==> src/rtl/pwr_switch_ack_emu_pkg.sv <==
// Shared types and helpers for the power-switch acknowledge emulator.
// Latency arithmetic is done at 32 bits; LAT_W is expected to be at most 32.
package pwr_switch_ack_emu_pkg;

  typedef enum logic [1:0] {OFF, RAMP_ON, ON, RAMP_OFF} sw_state_e;

  localparam int LAT_W_DEFAULT = 8;

  // A programmed latency of zero behaves like a single-cycle switch.
  function automatic logic [31:0] eff_lat(input logic [31:0] lat);
    return (lat == 32'd0) ? 32'd1 : lat;
  endfunction

endpackage

==> src/rtl/pwr_switch_ack_emu_ch.sv <==
// One power domain: request-to-acknowledge FSM with a loadable ramp counter.
// The latency inputs are already clamped to a minimum of 1.
module pwr_switch_ack_emu_ch
  import pwr_switch_ack_emu_pkg::*;
#(
  parameter int   LAT_W   = LAT_W_DEFAULT,
  parameter logic INIT_ON = 1'b1
) (
  input  logic             clk_i,
  input  logic             rst_i,
  input  logic             switch_i,
  input  logic [LAT_W-1:0] on_lat_i,
  input  logic [LAT_W-1:0] off_lat_i,
  output logic             ack_o,
  output logic             done_o,
  output logic             busy_o
);

  sw_state_e        state_reg, state_next;
  logic [LAT_W-1:0] cnt_reg, cnt_next;
  logic             ack_reg, ack_next;
  logic             done_reg, done_next;

  always_ff @(posedge clk_i) begin
    if (rst_i) begin
      state_reg <= INIT_ON ? ON : OFF;
      cnt_reg   <= '0;
      ack_reg   <= INIT_ON;
      done_reg  <= 1'b0;
    end else begin
      state_reg <= state_next;
      cnt_reg   <= cnt_next;
      ack_reg   <= ack_next;
      done_reg  <= done_next;
    end
  end

  always_comb begin
    state_next = state_reg;
    cnt_next   = cnt_reg;
    ack_next   = ack_reg;
    done_next  = 1'b0;
    unique case (state_reg)
      OFF: begin
        if (switch_i) begin
          if (on_lat_i == LAT_W'(1)) begin
            state_next = ON;
            ack_next   = 1'b1;
            done_next  = 1'b1;
          end else begin
            state_next = RAMP_ON;
            cnt_next   = on_lat_i - LAT_W'(1);
          end
        end
      end
      RAMP_ON: begin
        // Request dropped before the ramp completed: a glitch, discard it.
        if (!switch_i) begin
          state_next = OFF;
          cnt_next   = '0;
        end else if (cnt_reg == LAT_W'(1)) begin
          state_next = ON;
          cnt_next   = '0;
          ack_next   = 1'b1;
          done_next  = 1'b1;
        end else begin
          cnt_next = cnt_reg - LAT_W'(1);
        end
      end
      ON: begin
        if (!switch_i) begin
          if (off_lat_i == LAT_W'(1)) begin
            state_next = OFF;
            ack_next   = 1'b0;
            done_next  = 1'b1;
          end else begin
            state_next = RAMP_OFF;
            cnt_next   = off_lat_i - LAT_W'(1);
          end
        end
      end
      RAMP_OFF: begin
        if (switch_i) begin
          state_next = ON;
          cnt_next   = '0;
        end else if (cnt_reg == LAT_W'(1)) begin
          state_next = OFF;
          cnt_next   = '0;
          ack_next   = 1'b0;
          done_next  = 1'b1;
        end else begin
          cnt_next = cnt_reg - LAT_W'(1);
        end
      end
      default: state_next = OFF;
    endcase
  end

  assign ack_o  = ack_reg;
  assign done_o = done_reg;
  assign busy_o = (state_reg == RAMP_ON) || (state_reg == RAMP_OFF);

endmodule

==> src/rtl/pwr_switch_ack_emu.sv <==
// Multi-domain power-switch acknowledge emulator with runtime-writable
// on/off latencies shared by all channels.
module pwr_switch_ack_emu
  import pwr_switch_ack_emu_pkg::*;
#(
  parameter int             NCH         = 4,
  parameter int             LAT_W       = LAT_W_DEFAULT,
  parameter int             ON_LATENCY  = 15,
  parameter int             OFF_LATENCY = 15,
  parameter logic [NCH-1:0] INIT_ON     = '1
) (
  input  logic             clk_i,
  input  logic             rst_i,
  input  logic [NCH-1:0]   switch_i,
  output logic [NCH-1:0]   ack_o,
  output logic [NCH-1:0]   done_o,
  output logic             busy_o,
  input  logic             cfg_we_i,
  input  logic [LAT_W-1:0] cfg_on_lat_i,
  input  logic [LAT_W-1:0] cfg_off_lat_i
);

  logic [LAT_W-1:0] on_lat_reg;
  logic [LAT_W-1:0] off_lat_reg;
  logic [LAT_W-1:0] on_eff;
  logic [LAT_W-1:0] off_eff;
  logic [NCH-1:0]   busy_ch;

  always_ff @(posedge clk_i) begin
    if (rst_i) begin
      on_lat_reg  <= LAT_W'(ON_LATENCY);
      off_lat_reg <= LAT_W'(OFF_LATENCY);
    end else if (cfg_we_i) begin
      on_lat_reg  <= cfg_on_lat_i;
      off_lat_reg <= cfg_off_lat_i;
    end
  end

  // Channels see the pre-write value on a write edge, so a ramp starting
  // on that edge keeps the old latency.
  assign on_eff  = LAT_W'(eff_lat(32'(on_lat_reg)));
  assign off_eff = LAT_W'(eff_lat(32'(off_lat_reg)));

  generate
    for (genvar gi = 0; gi < NCH; gi++) begin : g_ch
      pwr_switch_ack_emu_ch #(
        .LAT_W   (LAT_W),
        .INIT_ON (INIT_ON[gi])
      ) u_ch (
        .clk_i     (clk_i),
        .rst_i     (rst_i),
        .switch_i  (switch_i[gi]),
        .on_lat_i  (on_eff),
        .off_lat_i (off_eff),
        .ack_o     (ack_o[gi]),
        .done_o    (done_o[gi]),
        .busy_o    (busy_ch[gi])
      );
    end
  endgenerate

  assign busy_o = |busy_ch;

endmodule

==> config.mk <==
export PLATFORM = ihp-sg13g2
export DESIGN_NAME = pwr_switch_ack_emu
export DESIGN_NICKNAME = d
export VERILOG_FILES = /design/src/rtl/pwr_switch_ack_emu_pkg.sv /design/src/rtl/pwr_switch_ack_emu_ch.sv /design/src/rtl/pwr_switch_ack_emu.sv
export SDC_FILE = /design/constraint.sdc
export NUM_CORES = 1
export LEC_CHECK = 0
export BUFFER_PORTS_ARGS = -buffer_cell sg13g2_buf_2
export CAP_MARGIN = 20
export CORE_UTILIZATION = 56
export DETAILED_ROUTE_END_ITERATION = 8
export PLACE_DENSITY_LB_ADDON = 0.08
export SETUP_SLACK_MARGIN = 0.2
export SLEW_MARGIN = 20
export SYNTH_ARGS = -nofsm -noshare
export SYNTH_HDL_FRONTEND = slang
export SYNTH_SLANG_ARGS = --single-unit
export TNS_END_PERCENT = 20
==> constraint.sdc <==
create_clock -name clk_i -period 1.4 [get_ports clk_i]
set_input_delay 0.28 -clock clk_i [delete_from_list [all_inputs] [get_ports clk_i]]
set_output_delay 0.28 -clock clk_i [all_outputs]
set_load 0.02 [all_outputs]
==> results.cfg, run 1 <==
[run_status]
status = finished with violations
violations = fanout limit

[detailed_routing]
routedWlPerCell_um = 23.9
drt-metal2-wl_mm = 9.01
totalWireLength_mm = 17.5
drc = 0
wl_metal3_mm = 7.33
viasPerCell = 6.30
drt_iter0_markers = 484
ant_nets = 0
dr_total_vias = 4615
drt_first_pass_iters = 5
route.metal4.wl_mm = 1.17

[placement]
io_buffers = 31
dpl_worst_slack_ns = -0.000806
gp_congestion = 0.467
dpl.hpwl_mm = 13.1

[global_route]
grt_max_degree = 17
grt_pass1_vias = 4431
gr-usage-all-layers_pct = 10.0
grt_overflow_total = 0
grt_pass1_wl_mm = 28.0
antenna_found_initial = 0

[worst_setup_path]
path_buf_inv = 2
cp-start-kind = flip-flop
cp_slowest_cell = nor4_2
cp-end-kind = flip-flop
critPathMaxFanout = 4
arrival_ns = 1.50
worstPathCellList = nor4_2 -> nand2_2 -> buf_4 -> a221oi_1 -> buf_2 -> a21o_1 -> a22oi_1 -> a21oi_1
max_stage_delay_ns = 0.21
cp_top_family = compound AO/OA/AOI/OAI gates
critPathKind = flip-flop to flip-flop
r2r_setup_slack_ns = 0.10
startpoint = on_lat_reg[5]
r2r_start = on_lat_reg[5]
required_ns = 1.60

[yosys]
synth_flop_cell = dfrbpq_1
synth_warnings = 1
syn_inst = 581
netlist_area_um2 = 8220
ys_seq_area_share_pct = 38.1
ys_types = 35
synth_seq_cells = 64
synth.avg_cell_area_um2 = 14.2

[floorplanning]
rows = 31
taps = 0
start_util_pct = 58.3
die_w_um = 156
dieArea_um2 = 24400
die_h_um = 156
core_area_um2 = 14100
ioPinCount = 32

[job]
max-cap-violations = 0

[sta]
fin_ws_ns = 0.102
period_share_pct = 92.7
skew_ns = 0.00548
relSlewSlack_pct = 86.7
fin_crit_ns = 1.30
finalSetupViolations = 0
hold_viol = 0
worstMarginPinSlew_ns = 0.334
tns_ns = 0
slew_violations = 0
rsz0062_at_grt = yes
max_freq_mhz = 770
drv_fanout = 1

[final_layout]
final_nets = 757
layout_common_cells = buf_1, o21ai_1, tiehi
largest_reg_flops = 32
syn2layout_area_growth_pct = 17.1
layout.cells.most_common = buf_1
antenna_cells = 0
layout-drive-gt1-share_pct = 14.5

[cts]
clock_path_buffers = 2
cts_sinks = 64
cts_root_buffer = buf_4
htreeDepth = 4
cts_hold_buffers = 0
cts_buffers = 17
tritoncts = built
clkLatencyLatePin_ns = 0.33
clk_pin_slew_ns = 0.03

[power_and_ir_drop]
power.density_nw_per_um2 = 509
vdd_drop_max_uv = 8550
p_leak_nw = 331
finalPower_mw = 4.90

[min_path]
hold_start = cfg_on_lat_i[4]
hold_path_class = input port to flip-flop
==> layer usage <==
metal | global-route usage, % | part of all wire (%)
Metal3 | 14.9 | 42
Metal5 | 0 | 0
Metal4 | 0.337 | 6.7
Metal2 | 26.3 | 51
==> worst reg2reg max path, stage by stage, from the launching register on <==
cell      delay, ns
dfrbpq_1       0.18
nor4_2         0.21
nand2_2        0.09
buf_4          0.10
a221oi_1       0.22
buf_2          0.15
a21o_1         0.08
a22oi_1        0.06
a21oi_1        0.09
==> layout make-up <==
cell class,instances,area (um2)
Tie cell,64,464
Timing Repair Buffer,132,1090
Clock buffer,17,392
Multi-Input combinational cell,433,4410
Sequential cell,64,3140
Inverter,22,131
Fill cell,716,4490
==> cell usage after synthesis, types with 19 or more instances <==
cell type,n,area share (%)
dfrbpq_1,64,38
o21ai_1,64,7.1
a21oi_1,54,6.0
nor2_1,48,4.2
buf_1,43,3.8
nand2_1,39,3.4
nand2b_1,27,3.0
nor3_1,25,2.8
a22oi_1,24,3.2
a221oi_1,22,3.9
inv_1,22,1.5
nor2b_1,19,2.1
==> kinds of logic after synthesis <==
family | count (synthesis) | synth area share, %
compound gates | 174 | 21.6
simple gates | 232 | 25.5
buf+inv | 83 | 9.27
mux | 10 | 2.45
xor+xnor | 17 | 3.00
flops | 64 | 38.1
other cells | 1 | 0.0883
==> timing repair <==
item                                    in CTS  in global routing
endpoints found under the setup margin      46                 49
setup buffers                               17                  9
pin swaps                                   13                  8
gates resized for setup                     29                  8
==> through the flow <==
stage | cells | cell area, um2 | hold slack (ns) | utilization, %
after global placement | 689 | 8900 | 0.282 | 63.0
after CTS | 723 | 9530 | 0.112 | 67.5
after global routing | 732 | 9630 | 0.101 | 68.2
after detailed placement | 689 | 8900 | 0.295 | 63.0
after floorplan | 644 | 8720 | 0.266 | -
final | 732 | 9630 | 0.125 | 68.2
==> worst paths after layout <==
kind / end / cells past startpoint
max: g_ch[3].u_ch.cnt_reg[6] / 8
min: on_lat_reg[4] / 3
max reg2reg: g_ch[3].u_ch.cnt_reg[6] / 8
min reg2reg: g_ch[3].u_ch.cnt_reg[5] / 2
==> where the power goes <==
group / internal (mW) / switching [mW]
Sequential: 2.60 / 0.0963
Clock: 0.860 / 0.528
Combinational: 0.350 / 0.474
Total: 3.81 / 1.10
Note: power is estimated with default switching activity, not from simulation.
==> run 2: changes to the inputs <==
--- a/config.mk
+++ b/config.mk
@@ -5,9 +5,10 @@
 export SDC_FILE = /design/constraint.sdc
 export NUM_CORES = 1
 export LEC_CHECK = 0
+export ABC_AREA = 1
 export BUFFER_PORTS_ARGS = -buffer_cell sg13g2_buf_2
-export CAP_MARGIN = 20
-export CORE_UTILIZATION = 56
+export CAP_MARGIN = 40
+export CORE_UTILIZATION = 55
 export DETAILED_ROUTE_END_ITERATION = 8
 export PLACE_DENSITY_LB_ADDON = 0.08
 export SETUP_SLACK_MARGIN = 0.2
==> run 2 against run 1 <==
The flow still finishes with violations (fanout limit). Hold slack worse by 0.0041 ns. Utilization is 1.6 points higher. First-iteration DRC count is 42% lower. Critical path depth is 1 higher. Largest cell class unchanged.
==> results.cfg, run 2 <==
[run_status]
status = finished with violations
violations = fanout limit

[final_layout]
largest_reg_flops = 32
layout_common_cells = nand2_1, nor2_1, a21oi_1
layout-drive-gt1-share_pct = 17.2
antenna_cells = 0
layout.cells.most_common = nand2_1
syn2layout_area_growth_pct = 20.9
final_nets = 787
fillCellCount = 689
utilization_pct = 69.8

[yosys]
synth_mux_area_share_pct = 0
synth_largest_area_cell = dfrbpq_1
synth_seq_cells = 64
ys_types = 30
synth-compound-area-share_pct = 18.3
synth_top_area_share_pct = 40.6
yosys-top-cells-area = dfrbpq_1, a21oi_1, nor2_1, nand2_1, o21ai_1
post-synth-top-count-cell = nor2_1
synthTopCellsByCount = nor2_1, nand2_1, a21oi_1
synth_warnings = 1
netlist_area_um2 = 7730
synth.avg_cell_area_um2 = 12.6
ys_seq_area_share_pct = 40.6
synth-xor-area-share_pct = 1.88
synth_flop_cell = dfrbpq_1
synth_comb_area_leader = simple AND/OR/NAND/NOR gates
yosys.area_share.simple_pct = 30.6
syn_inst = 612

[detailed_routing]
routedWlPerCell_um = 21.9
drt_iter0_markers = 282
drc = 0
drt_first_pass_iters = 4
ant_nets = 0
viasPerCell = 5.93
dr_total_vias = 4520
totalWireLength_mm = 16.7

[sta]
worstMarginPinSlew_ns = 0.251
max_freq_mhz = 823
relSlewSlack_pct = 90.0
period_share_pct = 86.7
hold_viol = 0
finalSetupViolations = 0
rsz0062_at_grt = yes
fin_ws_ns = 0.186
drv_fanout = 1
tns_ns = 0
slew_violations = 0
skew_ns = 0.00562
fin_crit_ns = 1.21

[power_and_ir_drop]
vdd_drop_max_uv = 31600
pwr-share-comb_pct = 39.0
clock_power_share_pct = 16.7
p_int_mw = 5.36
seq_power_share_pct = 44.2
power_switching_mw = 2.86
power.density_nw_per_um2 = 881
p_leak_nw = 301
switching_share_pct = 34.8

[floorplanning]
start_util_pct = 57.7
taps = 0
die_w_um = 154
rows = 30
dieArea_um2 = 23600
die_h_um = 154
ioPinCount = 32
core_area_um2 = 13400

[cts]
cts_hold_buffers = 0
htreeDepth = 4
cts_root_buffer = buf_4
tritoncts = built
cts_sinks = 64
cts_buffers = 17
clk_pin_slew_ns = 0.03
clkLatencyLatePin_ns = 0.34
clock_path_buffers = 2

[worst_setup_path]
required_ns = 1.61
r2r_start = on_lat_reg[3]
startpoint = on_lat_reg[3]
critPathKind = flip-flop to flip-flop
critPathMaxFanout = 4
cp-end-kind = flip-flop
arrival_ns = 1.43
reg2reg_to = g_ch[0].u_ch.cnt_reg[2]
r2r_setup_slack_ns = 0.19
r2r_cells = 9
cp_slowest_cell = dfrbpq_2
max_stage_delay_ns = 0.19
cp-start-kind = flip-flop
worstPathCellList = nor2_2 -> nand2_2 -> nor2_2 -> nor2b_2 -> buf_1 -> xnor2_1 -> buf_2 -> a21oi_1 -> a21oi_1

[global_route]
grt_pass1_wl_mm = 26.1
antenna_found_initial = 0
grt_pass1_vias = 4374
grt_overflow_total = 0
gr-usage-all-layers_pct = 9.64
grt_max_degree = 17

[min_path]
hold_start = cfg_on_lat_i[7]
hold_path_end = on_lat_reg[7]
hold_depth = 3
hold_path_class = input port to flip-flop

[placement]
gp_congestion = 0.497
dpl_worst_slack_ns = 0.0687
dpl.hpwl_mm = 12.3
io_buffers = 31

[job]
max-cap-violations = 0
## run 2: cell families (layout without fill, tap and decap cells)
logic type / Yosys count / after routing
XOR/XNOR: 10 / 10
buffers and inverters: 101 / 188
flip-flops: 64 / 64
other: 1 / 64
AO/OA/AOI/OAI: 148 / 148
AND/OR/NAND/NOR: 288 / 288
## run 2: per-layer routing
layer,vias up,GRT usage [%],wire (um)
Metal2,2029,23.9,7960
Metal5,-,0,31
Metal4,5,0.136,1130
Metal3,189,15.5,7530
Metal1,2297,-,-
## run 2: final cells by class
type                    instances  area [um2]  share of cell area [%]
multi-input cells             446        4020                    43.0
flip-flops and latches         64        3150                    33.7
repair buffers                 95         864                    9.24
tie cells                      64         464                    4.97
inverters                      76         448                    4.80
clock buffers                  17         392                    4.19
## run 2: power groups by stage
stage,sequential (mW),clock [mW],combinational [mW]
2_1_floorplan,3.53,0,2.25
3_3_place_gp,3.62,0,2.78
3_5_place_dp,3.63,0,2.85
4_1_cts,3.62,1.40,2.89
5_1_grt,3.70,1.50,3.58
6_report,3.64,1.38,3.21
## run 2: what timing repair did
item | 4_1_cts | 5_1_grt
setup endpoints to repair | 26 | 44
pin swaps | 3 | 21
cloned | 0 | 0
setup buffers | 4 | 26
resized for setup | 11 | 40
## run 2: worst max-delay path by stage
stage                                    to
finish              g_ch[0].u_ch.cnt_reg[2]
detailed placement  g_ch[0].u_ch.cnt_reg[4]
floorplan           g_ch[1].u_ch.cnt_reg[7]
global placement    g_ch[2].u_ch.cnt_reg[6]
global route        g_ch[3].u_ch.cnt_reg[5]
CTS                 g_ch[2].u_ch.cnt_reg[5]
## run 2: through the flow
| step | power, mW | instance area (um2) | cells | hold WS (ns) |
|---|---|---|---|---|
| 2_1_floorplan | 5.78 | 8190 | 675 | 0.283 |
| 3_3_place_gp | 6.40 | 8510 | 715 | 0.297 |
| 3_5_place_dp | 6.48 | 8510 | 715 | 0.310 |
| 4_1_cts | 7.90 | 8980 | 736 | 0.107 |
| 5_1_grt | 8.78 | 9340 | 762 | 0.0953 |
| 6_report | 8.23 | 9340 | 762 | 0.120 |
## run 2: critical path: cells and delay by family, from the launching register on
| family | cells | cell delay [ns] |
|---|---|---|
| XOR/XNOR | 1 | 0.12 |
| AO/OA/AOI/OAI | 2 | 0.18 |
| AND/OR/NAND/NOR | 4 | 0.38 |
| flip-flops | 1 | 0.19 |
| buffers and inverters | 2 | 0.22 |
==> run 3: changes to the inputs <==
==> constraint.sdc (replaced) <==
create_clock -name clk_i -period 1.4 [get_ports clk_i]
set_input_delay 0.07 -clock clk_i [delete_from_list [all_inputs] [get_ports clk_i]]
set_output_delay 0.07 -clock clk_i [all_outputs]
set_load 0.005 [all_outputs]
==> run 3 against run 2 <==
The flow still finishes with violations (fanout limit). Fmax fell by 0.67%. Hold slack got worse by 0.060 ns. Sequential share of layout area decreased by 1.5 points. Clock power barely moved.
==> results.cfg, run 3 (same netlist as run 2, synthesis figures left out) <==
[floorplanning]
rows = 30
core_area_um2 = 13400
ioPinCount = 32
dieArea_um2 = 23600
start_util_pct = 57.7
taps = 0
die_h_um = 154
die_w_um = 154

[job]
max-cap-violations = 0

[power_and_ir_drop]
power.density_nw_per_um2 = 855
switching_share_pct = 34.6
power_switching_mw = 2.89
pwr-share-comb_pct = 40.0
p_leak_nw = 281
p_int_mw = 5.47
seq_power_share_pct = 43.6
clock_power_share_pct = 16.4
vdd_drop_max_uv = 18800

[sta]
fin_crit_ns = 1.22
hold_viol = 0
slew_violations = 0
finalSetupViolations = 0
rsz0062_at_grt = yes
relSlewSlack_pct = 90.0
period_share_pct = 87.3
worstMarginPinSlew_ns = 0.250
tns_ns = 0
skew_ns = 0.00460
max_freq_mhz = 818
drv_fanout = 1

[final_layout]
final_nets = 814
layout_common_cells = nor2_1, nand2_1, a21oi_1
syn2layout_area_growth_pct = 26.6
largest_reg_flops = 32
antenna_cells = 0
layout.cells.non_filler = 789
layout-drive-gt1-share_pct = 17.0

[worst_setup_path]
cp-end-kind = flip-flop
arrival_ns = 1.44
required_ns = 1.62
critPathMaxFanout = 4
cp-start-kind = flip-flop
critPathKind = flip-flop to flip-flop

[cts]
tritoncts = built
htreeDepth = 4
cts_root_buffer = buf_4
clock_path_buffers = 2
clkLatencyLatePin_ns = 0.34
cts_buffers = 17
clk_pin_slew_ns = 0.03
cts_sinks = 64

[run_status]
status = finished with violations
violations = fanout limit

[global_route]
grt_pass1_vias = 4456
grt_max_degree = 17
antenna_found_initial = 0
grt_pass1_wl_mm = 26.9
grtUsagemetal2_pct = 24.8
grt_util_metal4_pct = 0.503
grt_overflow_total = 0
top_usage_layer = Metal2
grt_use_metal3_pct = 15.5
gr-usage-all-layers_pct = 9.92

[detailed_routing]
ant_nets = 0
viasPerCell = 5.88
drt_first_pass_iters = 4
totalWireLength_mm = 17.4
dr_total_vias = 4638
drt_iter0_markers = 357
drc = 0
routedWlPerCell_um = 22.1

[placement]
dpl.hpwl_mm = 12.5
place_inst = 713
io_buffers = 31
gp_congestion = 0.508

[min_path]
hold_path_class = input port to flip-flop
## run 3: power by group through the flow
stage	clock (mW)	sequential, mW	combinational, mW
6_report	1.37	3.65	3.35
5_1_grt	1.49	3.70	3.73
4_1_cts	1.40	3.62	2.88
3_5_place_dp	0	3.64	2.80
3_3_place_gp	0	3.62	2.76
2_1_floorplan	0	3.53	2.20
## run 3: path summary, 6_finish.rpt
path	end	cells past startpoint	slack [ns]	start
hold / removal	g_ch[1].u_ch.ack_o	3	0.06	rst_i
hold reg to reg	g_ch[1].u_ch.ack_o	2	0.31	g_ch[1].u_ch.ack_o
setup / recovery	g_ch[1].u_ch.cnt_reg[6]	10	0.18	g_ch[1].u_ch.state_reg[1]
setup reg to reg	g_ch[1].u_ch.cnt_reg[6]	10	0.18	g_ch[1].u_ch.state_reg[1]
## run 3: critical path: stages (launching register included)
cell	delay, ns
dfrbpq_2	0.20
xnor2_1	0.12
inv_1	0.10
nor2_2	0.08
inv_1	0.05
nand3_1	0.18
buf_2	0.13
a21oi_2	0.07
o21ai_1	0.06
nor2b_1	0.08
nor2_1	0.05
## run 3: timing repair
action	4_1_cts	5_1_grt
setup buffers	8	31
hold endpoints to repair	19	0
setup endpoints to repair	37	41
pin swaps	5	23
resized for setup	8	55
hold buffers	20	0
## run 3: routing by layer
metal   routed length, um  part of all wire [%]
Metal2               8630                    50
Metal4               1170                   6.7
Metal5                107                  0.61
Metal3               7510                    43
## run 3: through the flow
step           area [um2]  power [mW]  hold slack [ns]  setup slack [ns]  util, %
2_1_floorplan        8190        5.73            0.170             0.351        -
3_3_place_gp         8480        6.38            0.237             0.131     63.3
3_5_place_dp         8480        6.44            0.241            0.0992     63.3
4_1_cts              9310        7.90           0.0417             0.174     69.5
5_1_grt              9780        8.91           0.0471            0.0616     73.1
6_report             9780        8.37           0.0607             0.177     73.1
## run 3: layout make-up
type,count,area [um2]
fillers,653,3610
tie cells,64,464
inverters,76,448
clock buffers,17,392
repair buffers,122,1290
flip-flops and latches,64,3160
multi-input cells,446,4030
